**src/rtl/deser_pkg.sv**
```systemverilog
// Types and constants shared by the deserializer and the byte queue that follows it.
package deser_pkg;

  localparam int BYTE_W = 8;

  // Accept-side handshake states of byte_queue_ctrl.
  typedef enum logic [1:0] {Q_IDLE, Q_ACK, Q_WAIT_LOW} qstate_t;

  // Deserializer receive states.
  typedef enum logic [1:0] {S_IDLE, S_RECV, S_READY} state_t;

endpackage

```
**src/rtl/byte_fifo.sv**
```systemverilog
// Circular DEPTH-entry byte FIFO with show-ahead head output and occupancy count.
module byte_fifo
  import deser_pkg::*;
#(
  parameter int DEPTH = 8,
  parameter int WIDTH = BYTE_W
) (
  input  logic                     clock_100k,
  input  logic                     reset,
  input  logic                     wr_en,
  input  logic [WIDTH-1:0]         wr_data,
  input  logic                     rd_en,
  output logic [WIDTH-1:0]         data_out,
  output logic [$clog2(DEPTH):0]   len_out,
  output logic                     full,
  output logic                     empty
);

  localparam int AW = $clog2(DEPTH);
  localparam int LW = AW + 1;

  logic [WIDTH-1:0] mem [DEPTH];
  logic [AW-1:0]    wr_ptr;
  logic [AW-1:0]    rd_ptr;
  logic [LW-1:0]    len;

  logic do_wr;
  logic do_rd;

  // Gating uses the occupancy held before the edge, so a pop never frees a slot for a same-edge write.
  assign do_wr = wr_en && !full;
  assign do_rd = rd_en && !empty;

  always_ff @(posedge clock_100k or posedge reset) begin
    if (reset) begin
      for (int i = 0; i < DEPTH; i++) begin
        mem[i] <= '0;
      end
    end else if (do_wr) begin
      mem[wr_ptr] <= wr_data;
    end
  end

  always_ff @(posedge clock_100k or posedge reset) begin
    if (reset) begin
      wr_ptr <= '0;
      rd_ptr <= '0;
      len    <= '0;
    end else begin
      if (do_wr) begin
        wr_ptr <= wr_ptr + AW'(1);
      end
      if (do_rd) begin
        rd_ptr <= rd_ptr + AW'(1);
      end
      case ({do_wr, do_rd})
        2'b10:   len <= len + LW'(1);
        2'b01:   len <= len - LW'(1);
        default: len <= len;
      endcase
    end
  end

  assign full     = (len == LW'(DEPTH));
  assign empty    = (len == '0);
  assign len_out  = len;
  assign data_out = empty ? '0 : mem[rd_ptr];

endmodule

```
**src/rtl/byte_queue_ctrl.sv**
```systemverilog
// Accepts bytes from the deserializer handshake into byte_fifo, stalling the ack while full.
module byte_queue_ctrl
  import deser_pkg::*;
#(
  parameter int DEPTH = 8,
  parameter int WIDTH = BYTE_W
) (
  input  logic                     clock_100k,
  input  logic                     reset,
  input  logic [WIDTH-1:0]         des_data,
  input  logic                     des_ready,
  output logic                     ack_out,
  input  logic                     deq_in,
  output logic [WIDTH-1:0]         data_out,
  output logic [$clog2(DEPTH):0]   len_out,
  output logic                     full,
  output logic                     empty
);

  qstate_t state_reg;
  qstate_t state_next;
  logic    ack_reg;
  logic    ack_next;
  logic    wr_en;
  logic    rd_en;

  always_ff @(posedge clock_100k or posedge reset) begin
    if (reset) begin
      state_reg <= Q_IDLE;
      ack_reg   <= 1'b0;
    end else begin
      state_reg <= state_next;
      ack_reg   <= ack_next;
    end
  end

  always_comb begin
    state_next = state_reg;
    ack_next   = 1'b0;
    wr_en      = 1'b0;
    case (state_reg)
      Q_IDLE: begin
        // Holding off here while full keeps the deserializer parked in its ready state.
        if (des_ready && !full) begin
          wr_en      = 1'b1;
          ack_next   = 1'b1;
          state_next = Q_ACK;
        end
      end
      Q_ACK: begin
        state_next = Q_WAIT_LOW;
      end
      Q_WAIT_LOW: begin
        if (!des_ready) begin
          state_next = Q_IDLE;
        end
      end
      default: begin
        state_next = Q_IDLE;
      end
    endcase
  end

  assign rd_en   = deq_in && !empty;
  assign ack_out = ack_reg;

  byte_fifo #(
    .DEPTH (DEPTH),
    .WIDTH (WIDTH)
  ) u_fifo (
    .clock_100k (clock_100k),
    .reset      (reset),
    .wr_en      (wr_en),
    .wr_data    (des_data),
    .rd_en      (rd_en),
    .data_out   (data_out),
    .len_out    (len_out),
    .full       (full),
    .empty      (empty)
  );

endmodule

```
**config.mk**
```make
export PLATFORM = ihp-sg13g2
export DESIGN_NAME = byte_queue_ctrl
export DESIGN_NICKNAME = d
export VERILOG_FILES = /design/src/rtl/deser_pkg.sv /design/src/rtl/byte_fifo.sv /design/src/rtl/byte_queue_ctrl.sv
export SDC_FILE = /design/constraint.sdc
export NUM_CORES = 1
export LEC_CHECK = 0
export CAP_MARGIN = 20
export CORE_ASPECT_RATIO = 1.1
export CORE_MARGIN = 20
export CORE_UTILIZATION = 30
export DETAILED_ROUTE_END_ITERATION = 12
export DONT_BUFFER_PORTS = 1
export GPL_ROUTABILITY_DRIVEN = 0
export PLACE_DENSITY = 0.52
export SYNTH_ARGS = -nofsm -noshare
export SYNTH_HDL_FRONTEND = slang
export SYNTH_SLANG_ARGS = --single-unit
```
**constraint.sdc**
```tcl
create_clock -name clock_100k -period 1.9 [get_ports clock_100k]
set_input_delay 0.38 -clock clock_100k [delete_from_list [all_inputs] [get_ports clock_100k]]
set_output_delay 0.38 -clock clock_100k [all_outputs]
set_load 0.005 [all_outputs]
```
After elaboration in Yosys (flattened, before gate mapping)
Cells that the tools add are included.

operators by class
  add/subtract/negate cells = 4
  $mul = 0
  div/mod/pow operators = 0
  order comparisons = 3
  equal/unequal tests = 7
  shift operators = 0
  multiplexer cells = 13
  bitwise logic cells = 2
  reduce and logical (&&, ||, !) cells = 11

operators with widths
  operator                                                                       count
  64-bit bitwise mux                                                             1
  8-bit two-way mux                                                              4
  8-bit binary-select mux with 3-bit select                                      1
  8-bit demux with 3-bit select                                                  1
  4-bit greater-or-equal comparator (second input constant)                      2
  3-bit inverter with 4-bit output                                               2
  4-bit one-hot mux with 2 select lines                                          1
  3-bit by 1-bit adder with 3-bit output (second input constant)                 2
  2-bit one-hot mux with 3 select lines                                          1
  1-bit logical AND                                                              5
  4-bit by 1-bit adder with 4-bit output (second input constant)                 1
  2-bit by 1-bit == test with 1-bit output (second input constant)               2
  2-bit == test (second input constant)                                          2
  4-bit == test (second input constant)                                          1
  4-bit zero test                                                                1
  4-bit by 1-bit less-than comparator with 1-bit output (second input constant)  1
  2-bit two-way mux                                                              2
  2-bit inequality test (second input constant)                                  2
  4-bit by 1-bit subtractor with 4-bit output (second input constant)            1
  1-bit zero test                                                                2
  2-bit zero test                                                                1
  1-bit two-way mux                                                              2
  2-bit AND reduction                                                            1
  2-bit nonzero test                                                             1

storage, ports and cells
  register bits after elaboration = 77
  bits in latches = 0
  memory bits (writable) = 0
  ROM bits = 0
  logic and storage cells = 53
  memories = 0

Logic depth before layout (Yosys ltp)
Gate-level depths: netlist of run 1.

  word-level depth = 8
  gate-level depth with buffers = 7
  depth with buffers taken out = 4

Cells and area by module
From an unflattened synthesis of run 1, not the netlist that was laid out.

second synthesis, totals
  cell total of the unflattened synthesis = 320
  area, all modules = 6763.5 µm²

by module, submodules not included
  module           times used  cells an instance  area an instance (µm²)  seq. area each (µm²)
  byte_fifo        1           310                6545.8                  3625.2
  byte_queue_ctrl  1           10                 217.7                   147.0

Worst setup path before layout of run 1
No wires, ideal clock.

  path type = register -> output
  start point = register u_fifo.rd_ptr[1]
  end point = output port data_out[0]
  arrival = 0.826 ns
  required time = 1.520 ns
  setup slack = 0.694 ns
  stages on the path, launching flop included = 6
  path buffers = 2
  path through = dfrbpq_1 -> buf_8 -> buf_2 -> mux4_1 -> nand2_1 -> a21oi_1

between the ends
  longest elaborated chain between the ends = 5

RTL lines
  element                                                 line                   text
  start, declared                                         byte_fifo.sv:24        logic [AW-1:0] rd_ptr;
  start signal, assigned                                  byte_fifo.sv:54        rd_ptr <= rd_ptr + AW'(1);
  3-bit inverter with 4-bit output (not written as such)  byte_fifo.sv:67        assign data_out = empty ? '0 : mem[rd_ptr];
  8-bit binary-select mux with 3-bit select               byte_fifo.sv:67
  8-bit two-way mux (not written as such) (2 in a row)    byte_fifo.sv:67
  8-bit two-way mux                                       byte_fifo.sv:67
  end, declared                                           byte_queue_ctrl.sv:14  output logic [WIDTH-1:0] data_out,

Every way passes these cells. The select of a mux whose other input is x is not followed.

Final worst setup path of run 1
  start point = register u_fifo.len[2], in the netlist u_fifo.len_out[2]
  end point = register u_fifo.mem[4] (netlist bit)

between the ends
  longest elaborated chain between the ends = 6

RTL lines
  element                        line                                    text
  start, declared                byte_fifo.sv:25                         logic [LW-1:0] len;
  start signal, assigned         byte_fifo.sv:57                         2'b10: len <= len + LW'(1);
  start signal, assigned         byte_fifo.sv:58                         2'b01: len <= len - LW'(1);
  start signal, assigned         byte_fifo.sv:59                         default: len <= len;
  4-bit == test *                byte_fifo.sv:64                         assign full = (len == LW'(DEPTH));
  1-bit zero test *              byte_fifo.sv:31, byte_queue_ctrl.sv:44
  1-bit logical AND              byte_queue_ctrl.sv:44                   if (des_ready && !full) begin
  1-bit two-way mux              byte_queue_ctrl.sv:44
  1-bit two-way mux              byte_queue_ctrl.sv:41                   case (state_reg)
  1-bit logical AND *            byte_fifo.sv:31                         assign do_wr = wr_en && !full;
  end signal, assigned by index  byte_fifo.sv:40                         mem[wr_ptr] <= wr_data;
  end, declared                  byte_fifo.sv:22                         logic [WIDTH-1:0] mem [DEPTH];

Mark *: on every way between the ends. The rest lies on a longest branch, timed or not.
A chain may end at the register's enable or synchronous reset.

==> results of run 1 <==
[layout make-up]
| class | count | area, µm² | area share |
|---|---|---|---|
| clock buffers | 17 | 749 | 0.101 |
| clock inverters | 3 | 16.3 | 0.00221 |
| inverters | 8 | 45.4 | 0.00614 |
| multi-input cells | 161 | 2580 | 0.350 |
| flip-flops and latches | 77 | 3770 | 0.511 |
| repair buffers | 29 | 218 | 0.0295 |
[Yosys cell counts, drive strengths merged]
master  number
dfrbpq      77
mux2        64
buf         18
mux4        16
nand2       13
nand2b      11
a21oi       10
inv          8
xnor2        7
nor2         6
nand4        5
nor3         5
nand3        4
nor2b        4
nor4         4
a221oi       3
and3         2
nand3b       2
o21ai        2
and2         1
or2          1
xor2         1
[worst min-delay path by stage]
stage / start / end / cells after the start
after global routing: des_data[1] / u_fifo.mem[9] / 1
after global placement: u_fifo.rd_ptr[1] / u_fifo.rd_ptr[1] / 1
after CTS: des_ready / state_reg[1] / 2
after floorplan: state_reg[1] / state_reg[1] / 2
after detailed placement: u_fifo.rd_ptr[1] / u_fifo.rd_ptr[1] / 1
final: des_ready / state_reg[1] / 2
[per-layer routing]
layer,GRT usage,up-vias,wire [µm]
Metal1,-,1098,-
Metal2,0.105,1008,5700
Metal3,0.0760,17,5410
Metal4,0,0,109
Metal5,0,-,0
[logic make-up after synthesis]
logic type             synth area share
AND/OR/NAND/NOR                  0.0818
flip-flops                        0.567
AO/OA/AOI/OAI                    0.0229
buffers and inverters            0.0450
XOR/XNOR                         0.0174
multiplexers                      0.266
[worst reg2reg max path: cells and delay by family, from the launching register on]
| family | cells | stage delay, ns |
|---|---|---|
| flip-flops | 1 | 0.28 |
| multiplexers | 1 | 0.29 |
| AND/OR/NAND/NOR | 3 | 0.98 |
[report_power, final]
group	internal, mW	switching (mW)	total [mW]
Clock	1.26	0.523	1.79
Sequential	3.25	0.328	3.57
Combinational	1.01	0.601	1.61
Total	5.52	1.45	6.97
[through the flow]
stage	power [mW]	hold slack (ns)
floorplan	4.90	0.286
global placement	5.24	0.300
detailed placement	5.25	0.297
CTS	7.05	0.200
global route	7.30	0.183
finish	6.97	0.211
==> impl_metrics.tcl, run 1 <==
set metrics [dict create \
    design_area_mm2 0.00738 \
    startpoint "u_fifo.len_out[2]" \
    critPathMaxFanout 8 \
    cts_resized 0 \
    synth_area_leader_cell "dfrbpq_1" \
    largest_register_ffs 64 \
    r2r_setup_slack_ns 0.23 \
    grt_overflow 0 \
    synth_warnings 1 \
    cts_tree "built" \
    synth_area_leaders "dfrbpq_1 (57%), mux2_1 (17%), mux4_1 (9.2%)" \
    ios 27 \
    yosysSeqAreaShare 0.567 \
    slowest_delay_ns 0.76 \
    critPathTopFamily "simple AND/OR/NAND/NOR gates" \
    htree_levels 4 \
    start_util 0.311 \
    mostFrequentLayoutCells "dfrbpq_1 (77), mux2_1 (64), buf_1 (25)" \
    fin_tns_setup_ns 0 \
    ant_nets 0 \
    rows 40 \
    fin_crit_ns 1.67 \
    ctsHoldBuffers 0 \
    crit_slowest_cell "nand4_1" \
    vias 2123 \
    ys_seq_elements 77 \
    synth_fp_nets 276 \
    core_area_mm2 0.0214 \
    final-hold-violation-count 0 \
    finalSetupViolCount 0 \
    fin_nets 306 \
    syn_area_per_cell_um2 25.2 \
    insertedDiodeCount 0 \
    dp_cells 275 \
    path_class "reg -> reg" \
    via_per_inst 7.20 \
    grt_pass1_wl_um 17200 \
    r2r_cells 4 \
    end_kind "flop" \
    clock.fmax_ghz 0.600 \
    post-dp-hpwl_um 7790 \
    post_drt_wl_per_cell_um 38.0 \
    netlist_instances 264 \
    utilization 0.345 \
    top_register "u_fifo.mem" \
    area_delta_synth_final_pct 11.0 \
    worstPathArrival_ns 1.83 \
    cts_sinks 77 \
    remaining_drc_errors 0 \
    clock_skew_ns 0.00735 \
    r2r-end "u_fifo.mem[4]" \
    crit_cells 4 \
    synth_area_mm2 0.00666 \
    cts_buffer_depth 2 \
    final_common_cell "dfrbpq_1" \
    min_period_over_period 0.877 \
    finalWorstSetupSlack_ns 0.234 \
    status "finished with violations" \
    worstHoldPathType "in -> reg" \
    port_buffers 0 \
    synth_cell_types 28 \
    clkTransAtPathRegs_ns 0.03 \
    die-width_um 182 \
    tapCellCount 0 \
    grt_antenna_before_repair 0 \
    drive_gt1_frac 0.0915 \
    critPathBufInv 0 \
    reg2reg_from "u_fifo.len_out[2]" \
    cp_data_required_time_ns 2.07 \
    power-per-cell-area_mw_per_mm2 944 \
    insertion_delay_ns 0.30 \
    routed_wl_um 11200 \
    preCtsSetupSlack_ns 0.221 \
    grt_max_degree 17 \
    grtUsageTotal 0.0444 \
    drt-pass1-iter-count 4 \
    post-cts-setup-buffer-count 0 \
    grt_pass1_vias 2344 \
    drt_iter0_markers 87 \
    drv_cap 0 \
    drv_slew 0 \
    rsz0062_at_grt "no" \
    violations "max-fanout violations" \
    numCtsBuffers 17 \
    dieArea_mm2 0.0357 \
    layoutNonFillerInstCount 295 \
    worst_slew_pin_slew_ns 0.894 \
    p_leak_nw 935 \
    relSlewSlack 0.643 \
    vdd_ir_drop_max_mv 7.96 \
    critPathCapture "u_fifo.mem[4]" \
    die_h_um 196 \
    synth_top_cell_area_share 0.567 \
    crit_chain "nor2_2, nand3b_1, nand4_1, mux2_1" \
    n_fill_cell 1298 \
    fanout_violations 1 \
    startpoint_type "flop" \
    place_area_mm2 0.00662 \
    root_buffer "buf_8" \
]
Power figures use the tool's default switching activity.
==> run 2: changes to the inputs <==
--- a/config.mk
+++ b/config.mk
@@ -5,6 +5,7 @@
 export SDC_FILE = /design/constraint.sdc
 export NUM_CORES = 1
 export LEC_CHECK = 0
+export ABC_AREA = 1
 export CAP_MARGIN = 20
 export CORE_ASPECT_RATIO = 1.1
 export CORE_MARGIN = 20
@@ -12,7 +13,8 @@
 export DETAILED_ROUTE_END_ITERATION = 12
 export DONT_BUFFER_PORTS = 1
 export GPL_ROUTABILITY_DRIVEN = 0
-export PLACE_DENSITY = 0.52
+export PLACE_DENSITY = 0.53
 export SYNTH_ARGS = -nofsm -noshare
 export SYNTH_HDL_FRONTEND = slang
 export SYNTH_SLANG_ARGS = --single-unit
+export TNS_END_PERCENT = 50
==> run 2 against run 1 <==
The flow still finishes with violations (max-fanout violations); synthesized cell count up 26%; sequential power up 1%; non-clock buffer count up 6; critical endpoint is now data_out[2]; largest cell class unchanged; highest routed layer unchanged.
==> impl_metrics.tcl, run 2 <==
set metrics [dict create \
    start_util 0.307 \
    dieArea_mm2 0.0351 \
    htree_levels 4 \
    finalSetupViolCount 0 \
    clock.fmax_ghz 0.560 \
    grtUsageTotal 0.0500 \
    largest_register_ffs 64 \
    post-dp-hpwl_um 8940 \
    sw_frac_of_total 0.242 \
    violations "max-fanout violations" \
    die-width_um 180 \
    layoutNonFillerInstCount 374 \
    rsz0062_at_grt "yes" \
    final_common_cell "dfrbpq_1" \
    crit_slowest_cell "dfrbpq_1" \
    end_kind "output pin" \
    pwr-share-seq 0.517 \
    pwr-share-clk 0.259 \
    ys_seq_elements 77 \
    grt_antenna_before_repair 0 \
    ios 27 \
    grt_overflow 0 \
    synth_area_leaders "dfrbpq_1 (58%), mux2_1 (13%), o21ai_1 (4.7%)" \
    rows 40 \
    drv_slew 0 \
    r2r_setup_slack_ns 0.49 \
    startpoint "u_fifo.rd_ptr[0]" \
    grt_max_degree 17 \
    synth_area_mm2 0.00651 \
    critPathBufInv 3 \
    startpoint_type "flop" \
    clock_skew_ns 0.00566 \
    hold_start "des_data[0]" \
    vdd_ir_drop_max_mv 5.64 \
    power_switching_mw 1.69 \
    remaining_drc_errors 0 \
    synth_area_leader_cell "dfrbpq_1" \
    synth_top_cell_area_share 0.580 \
    critPathCapture "data_out[2]" \
    power-per-cell-area_mw_per_mm2 938 \
    core_area_mm2 0.0212 \
    metal4_usage 0 \
    metal2_usage 0.114 \
    p_total_mw 6.98 \
    p_leak_nw 906 \
    worst_slew_pin_slew_ns 0.310 \
    drive_gt1_frac 0.118 \
    drt-pass1-iter-count 4 \
    post-cts-setup-buffer-count 0 \
    reg2reg_from "u_fifo.len_out[0]" \
    synth_fp_nets 344 \
    crit_cells 7 \
    drt_iter0_markers 101 \
    cp_data_required_time_ns 1.52 \
    mostFrequentLayoutCells "dfrbpq_1 (77), mux2_1 (48), o21ai_1 (34)" \
    tapCellCount 0 \
    busiest_layer "Metal2" \
    synth_common_cells "dfrbpq_1 (77), mux2_1 (48), o21ai_1 (34)" \
    synthFlopType "dfrbpq_1" \
    synth_cell_types 23 \
    cts_tree "built" \
    dp_cells 354 \
    grt_pass1_wl_um 19200 \
    insertedDiodeCount 0 \
    die_h_um 194 \
    top_register "u_fifo.mem" \
    ant_nets 0 \
    fin_nets 385 \
    status "finished with violations" \
    synth_warnings 1 \
    insertion_delay_ns 0.29 \
    syn_area_per_cell_um2 19.6 \
    internal_power_mw 5.29 \
    final-hold-violation-count 0 \
    netlist_instances 332 \
    grt_pass1_vias 2624 \
    fanout_violations 1 \
    cts_sinks 77 \
    routed_wl_um 12500 \
    min_period_over_period 0.939 \
    worstPathArrival_ns 1.40 \
    relSlewSlack 0.876 \
    area_delta_synth_final_pct 14.4 \
    yosysSeqAreaShare 0.580 \
    crit_chain "buf_1, buf_1, buf_2, a21oi_1, o21ai_1, nand3_1, and3_1" \
    clkTransAtPathRegs_ns 0.03 \
    fin_tns_setup_ns 0 \
    critPathTopFamily "buffers and inverters" \
    drv_cap 0 \
    grtUsagemetal3 0.0882 \
    port_buffers 0 \
    crit_path_frequent_cell "buf_1" \
    root_buffer "buf_8" \
    power_frac_comb 0.224 \
    post_drt_wl_per_cell_um 33.5 \
    fin_crit_ns 1.78 \
    r2r_cells 8 \
    via_per_inst 6.57 \
    n_fill_cell 1330 \
    utilization 0.351 \
    numCtsBuffers 17 \
    path_class "reg -> out" \
    vias 2458 \
    cts_buffer_depth 2 \
    synth_most_common_cell "dfrbpq_1" \
    worstHoldPathType "in -> reg" \
    r2r-end "u_fifo.mem[6]" \
    slowest_delay_ns 0.26 \
    critPathMaxFanout 8 \
]
run 2: changes by cell type after synthesis, moves of 6 or more:
cell / before / now
o21ai_1: 2 / 34
nand2b_1: 10 / 0
a21oi_1: 10 / 24
nor3_2: 1 / 9
a22oi_1: 0 / 11
and3_1: 2 / 8
nand2_1: 13 / 29
inv_1: 8 / 29
nand3_1: 4 / 19
mux2_1: 64 / 48
mux4_1: 16 / 0
run 2: how the worst min path moves through the flow:
stage | slack (ns) | depth (start not counted) | endpoint
floorplan | 0.27 | 1 | state_reg[1]
global placement | 0.29 | 1 | state_reg[1]
detailed placement | 0.29 | 2 | u_fifo.mem[20]
CTS | 0.18 | 2 | u_fifo.mem[53]
global route | 0.18 | 2 | u_fifo.mem[53]
finish | 0.19 | 2 | u_fifo.mem[16]
run 2: layer usage:
metal / wire [µm] / vias up
Metal4: 168 / 0
Metal5: 0 / -
Metal1: - / 1294
Metal3: 6100 / 30
Metal2: 6270 / 1134
run 2: cell families (layout without fill, tap and decap cells):
group	after synthesis	in the layout	share of synthesized area
AO/OA/AOI/OAI	69	69	0.0992
flip-flops	77	77	0.580
multiplexers	48	48	0.134
XOR/XNOR	8	8	0.0178
AND/OR/NAND/NOR	85	85	0.126
buffers and inverters	45	87	0.0438
run 2: stage by stage:
| stage | instance area, µm² | worst slack [ns] | hold slack (ns) |
|---|---|---|---|
| 5_1_grt | 7440 | -0.00603 | 0.176 |
| 6_report | 7440 | 0.115 | 0.189 |
| 4_1_cts | 7440 | 0.0476 | 0.176 |
| 2_1_floorplan | 6510 | 0.582 | 0.274 |
| 3_3_place_gp | 6670 | 0.370 | 0.287 |
| 3_5_place_dp | 6670 | 0.375 | 0.292 |
run 2: repair_timing:
| action | in CTS | in global routing |
|---|---|---|
| resized for setup | 0 | 2 |
| hold buffers | 0 | 0 |
| hold endpoints to repair | 0 | 0 |
| endpoints found under the setup margin | 0 | 3 |
run 2: area by class of cell:
type / instances / area, µm² / area share
Clock buffer: 17 / 749 / 0.101
Multi-Input combinational cell: 210 / 2450 / 0.330
Clock inverter: 3 / 16.3 / 0.00219
Sequential cell: 77 / 3770 / 0.507
Inverter: 32 / 185 / 0.0249
Timing Repair Buffer: 35 / 267 / 0.0358
run 2: power groups by stage:
stage	logic, mW	clock network [mW]	registers [mW]
after global placement	1.56	0	3.62
after CTS	1.58	1.83	3.62
after global routing	1.76	1.89	3.67
after floorplan	1.25	0	3.48
after detailed placement	1.57	0	3.63
final	1.56	1.80	3.61
==> run 3: changes to the inputs <==
--- a/config.mk
+++ b/config.mk
@@ -13,8 +13,9 @@
 export DETAILED_ROUTE_END_ITERATION = 12
 export DONT_BUFFER_PORTS = 1
 export GPL_ROUTABILITY_DRIVEN = 0
-export PLACE_DENSITY = 0.53
+export PLACE_DENSITY = 0.52
 export SYNTH_ARGS = -nofsm -noshare
 export SYNTH_HDL_FRONTEND = slang
+export SYNTH_HIERARCHICAL = 1
 export SYNTH_SLANG_ARGS = --single-unit
 export TNS_END_PERCENT = 50
==> run 3 against run 2 <==
Power grew 0.76%; the run still ends with max-fanout violations unresolved; flip-flop and latch count unchanged; fmax up 5.9%; clock skew about the same; setup slack improved by 0.099 ns; combinational power is 5% higher; hold slack lost 0.010 ns; register-to-register slack lost 0.24 ns; synthesized cell count grew 22%; critical endpoint is now data_out[4]; die area up 3.4%; largest power group unchanged.
==> impl_metrics.tcl, run 3 <==
set metrics [dict create \
    status "finished with violations" \
    violations "max-fanout violations" \
    grtUsageTotal 0.0478 \
    critPathTopFamily "simple AND/OR/NAND/NOR gates" \
    wl_metal3_um 5670 \
    relSlewSlack 0.870 \
    p_total_mw 7.03 \
    worstPathArrival_ns 1.31 \
    drive_gt1_frac 0.144 \
    grt_max_degree 17 \
    crit_slowest_cell "dfrbpq_1" \
    drt_iter0_markers 102 \
    p_leak_nw 951 \
    slowest_delay_ns 0.22 \
    cp_data_required_time_ns 1.52 \
    post_drt_wl_per_cell_um 26.8 \
    numCtsBuffers 17 \
    core_area_mm2 0.0222 \
    mostFrequentLayoutCells "dfrbpq_1 (76), nand2_1 (51), a21oi_1 (49)" \
    vdd_ir_drop_max_mv 9.57 \
    critPathBufInv 2 \
    synth_most_common_cell "dfrbpq_1" \
    insertion_delay_ns 0.29 \
    end_kind "output pin" \
    clock_skew_ns 0.00574 \
    min_period_over_period 0.887 \
    rows 41 \
    synth_cell_types 25 \
    finalSetupViolCount 0 \
    critPathMaxFanout 8 \
    worstHoldPathType "in -> reg" \
    drv_slew 0 \
    ios 27 \
    netlist_instances 404 \
    synth_top_cell_area_share 0.556 \
    fin_nets 462 \
    synth_area_leader_cell "dfrbpq_1" \
    n_fill_cell 1432 \
    r2r_setup_slack_ns 0.25 \
    final_common_cell "dfrbpq_1" \
    fin_tns_setup_ns 0 \
    ant_nets 0 \
    power-per-cell-area_mw_per_mm2 920 \
    wl_metal2_um 6370 \
    design_area_mm2 0.00765 \
    routed_wl_um 12100 \
    ys_seq_elements 77 \
    preCtsSetupSlack_ns 0.240 \
    synth_common_cells "dfrbpq_1 (77), nand2_1 (51), a21oi_1 (49)" \
    synth_warnings 4 \
    crit_chain "inv_1, nor2_2, buf_1, a22oi_1, nand3_1, and3_1" \
    post-dp-hpwl_um 9320 \
    synth_area_leaders "dfrbpq_1 (56%), a21oi_1 (6.5%), o21ai_1 (6.4%)" \
    cts_tree "built" \
    clock.fmax_ghz 0.593 \
    grt_pass1_wl_um 19300 \
    area_delta_synth_final_pct 12.6 \
    synth_area_mm2 0.00679 \
    syn_area_per_cell_um2 16.8 \
    grt_pass1_vias 2995 \
    cts_sinks 77 \
    finalWorstSetupSlack_ns 0.215 \
    fanout_violations 1 \
    final-hold-violation-count 0 \
    utilization 0.345 \
    yosysSeqAreaShare 0.556 \
    startpoint_type "flop" \
    start_util 0.306 \
    drv_cap 0 \
    place_area_mm2 0.00688 \
    metal4_length_um 56 \
    synth_fp_nets 416 \
    path_class "reg -> out" \
    post-cts-setup-buffer-count 0 \
    die_h_um 198 \
    worst_slew_pin_slew_ns 0.326 \
    dieArea_mm2 0.0363 \
    synthFlopType "dfrbpq_1" \
    htree_levels 4 \
    rsz0062_at_grt "no" \
    holdWs_ns 0.179 \
    clkTransAtPathRegs_ns 0.03 \
    fin_crit_ns 1.69 \
    drt-pass1-iter-count 4 \
    port_buffers 0 \
    grt_overflow 0 \
    dp_cells 431 \
    root_buffer "buf_8" \
    vias 2846 \
    top_register "u_fifo/mem" \
    tapCellCount 0 \
    layoutNonFillerInstCount 451 \
    die-width_um 183 \
    grt_antenna_before_repair 0 \
    largest_register_ffs 64 \
    insertedDiodeCount 0 \
    ctsHoldBuffers 0 \
    cts_buffer_depth 2 \
    remaining_drc_errors 0 \
    via_per_inst 6.31 \
]
==> run 3: cell count changes in the layout (fill, tap and decap cells not counted), moves of 9 or more <==
| cell | before | now |
|---|---|---|
| nor2_1 | 6 | 32 |
| nor2_2 | 2 | 11 |
| a21oi_1 | 24 | 49 |
| mux2_1 | 48 | 0 |
| buf_1 | 28 | 40 |
| o21ai_1 | 34 | 48 |
| nand2_1 | 29 | 51 |
==> run 3: cells by family after synthesis <==
logic type / after synthesis / synth area share
AND/OR/NAND/NOR: 147 / 0.191
AO/OA/AOI/OAI: 113 / 0.161
flip-flops: 77 / 0.556
buffers and inverters: 59 / 0.0754
XOR/XNOR: 8 / 0.0171
==> run 3: what timing repair did <==
item / CTS / global route
setup endpoints to repair: 0 / 6
resized for setup: 0 / 3
endpoints found under the hold margin: 0 / 0
==> run 3: cell type report <==
cell class                      instances  area, µm²  share of cell area
Clock buffer                           17        749              0.0980
Clock inverter                          3       16.3             0.00214
Inverter                               39        229              0.0299
Multi-Input combinational cell        268       2510               0.328
Sequential cell                        77       3770               0.493
Timing Repair Buffer                   47        374              0.0489
==> run 3: per-layer routing <==
| metal | GRT usage | part of all wire | up-vias |
|---|---|---|---|
| Metal1 | - | - | 1497 |
| Metal3 | 0.0785 | 0.47 | 24 |
| Metal4 | 0 | 0.0046 | 0 |
| Metal2 | 0.117 | 0.53 | 1325 |
| Metal5 | 0 | 0 | - |
==> run 3: worst paths after layout <==
kind / startpoint / endpoint / cells past startpoint
min: des_data[1] / u_fifo/mem[17] / 2
max in group asynchronous: reset / u_fifo/mem[13] / 3
min in group asynchronous: reset / ack_out / 1
min reg2reg: u_fifo/mem[33] / u_fifo/mem[33] / 2
max reg2reg: u_fifo/len_out[1] / u_fifo/mem[20] / 12
max: u_fifo/rd_ptr[1] / data_out[4] / 6
==> run 3: power by group <==
| group | internal (mW) | switching (mW) | total, mW |
|---|---|---|---|
| clock | 1.26 | 0.520 | 1.78 |
| combinational | 0.648 | 0.991 | 1.64 |
| sequential | 3.29 | 0.321 | 3.61 |
| total | 5.20 | 1.83 | 7.03 |
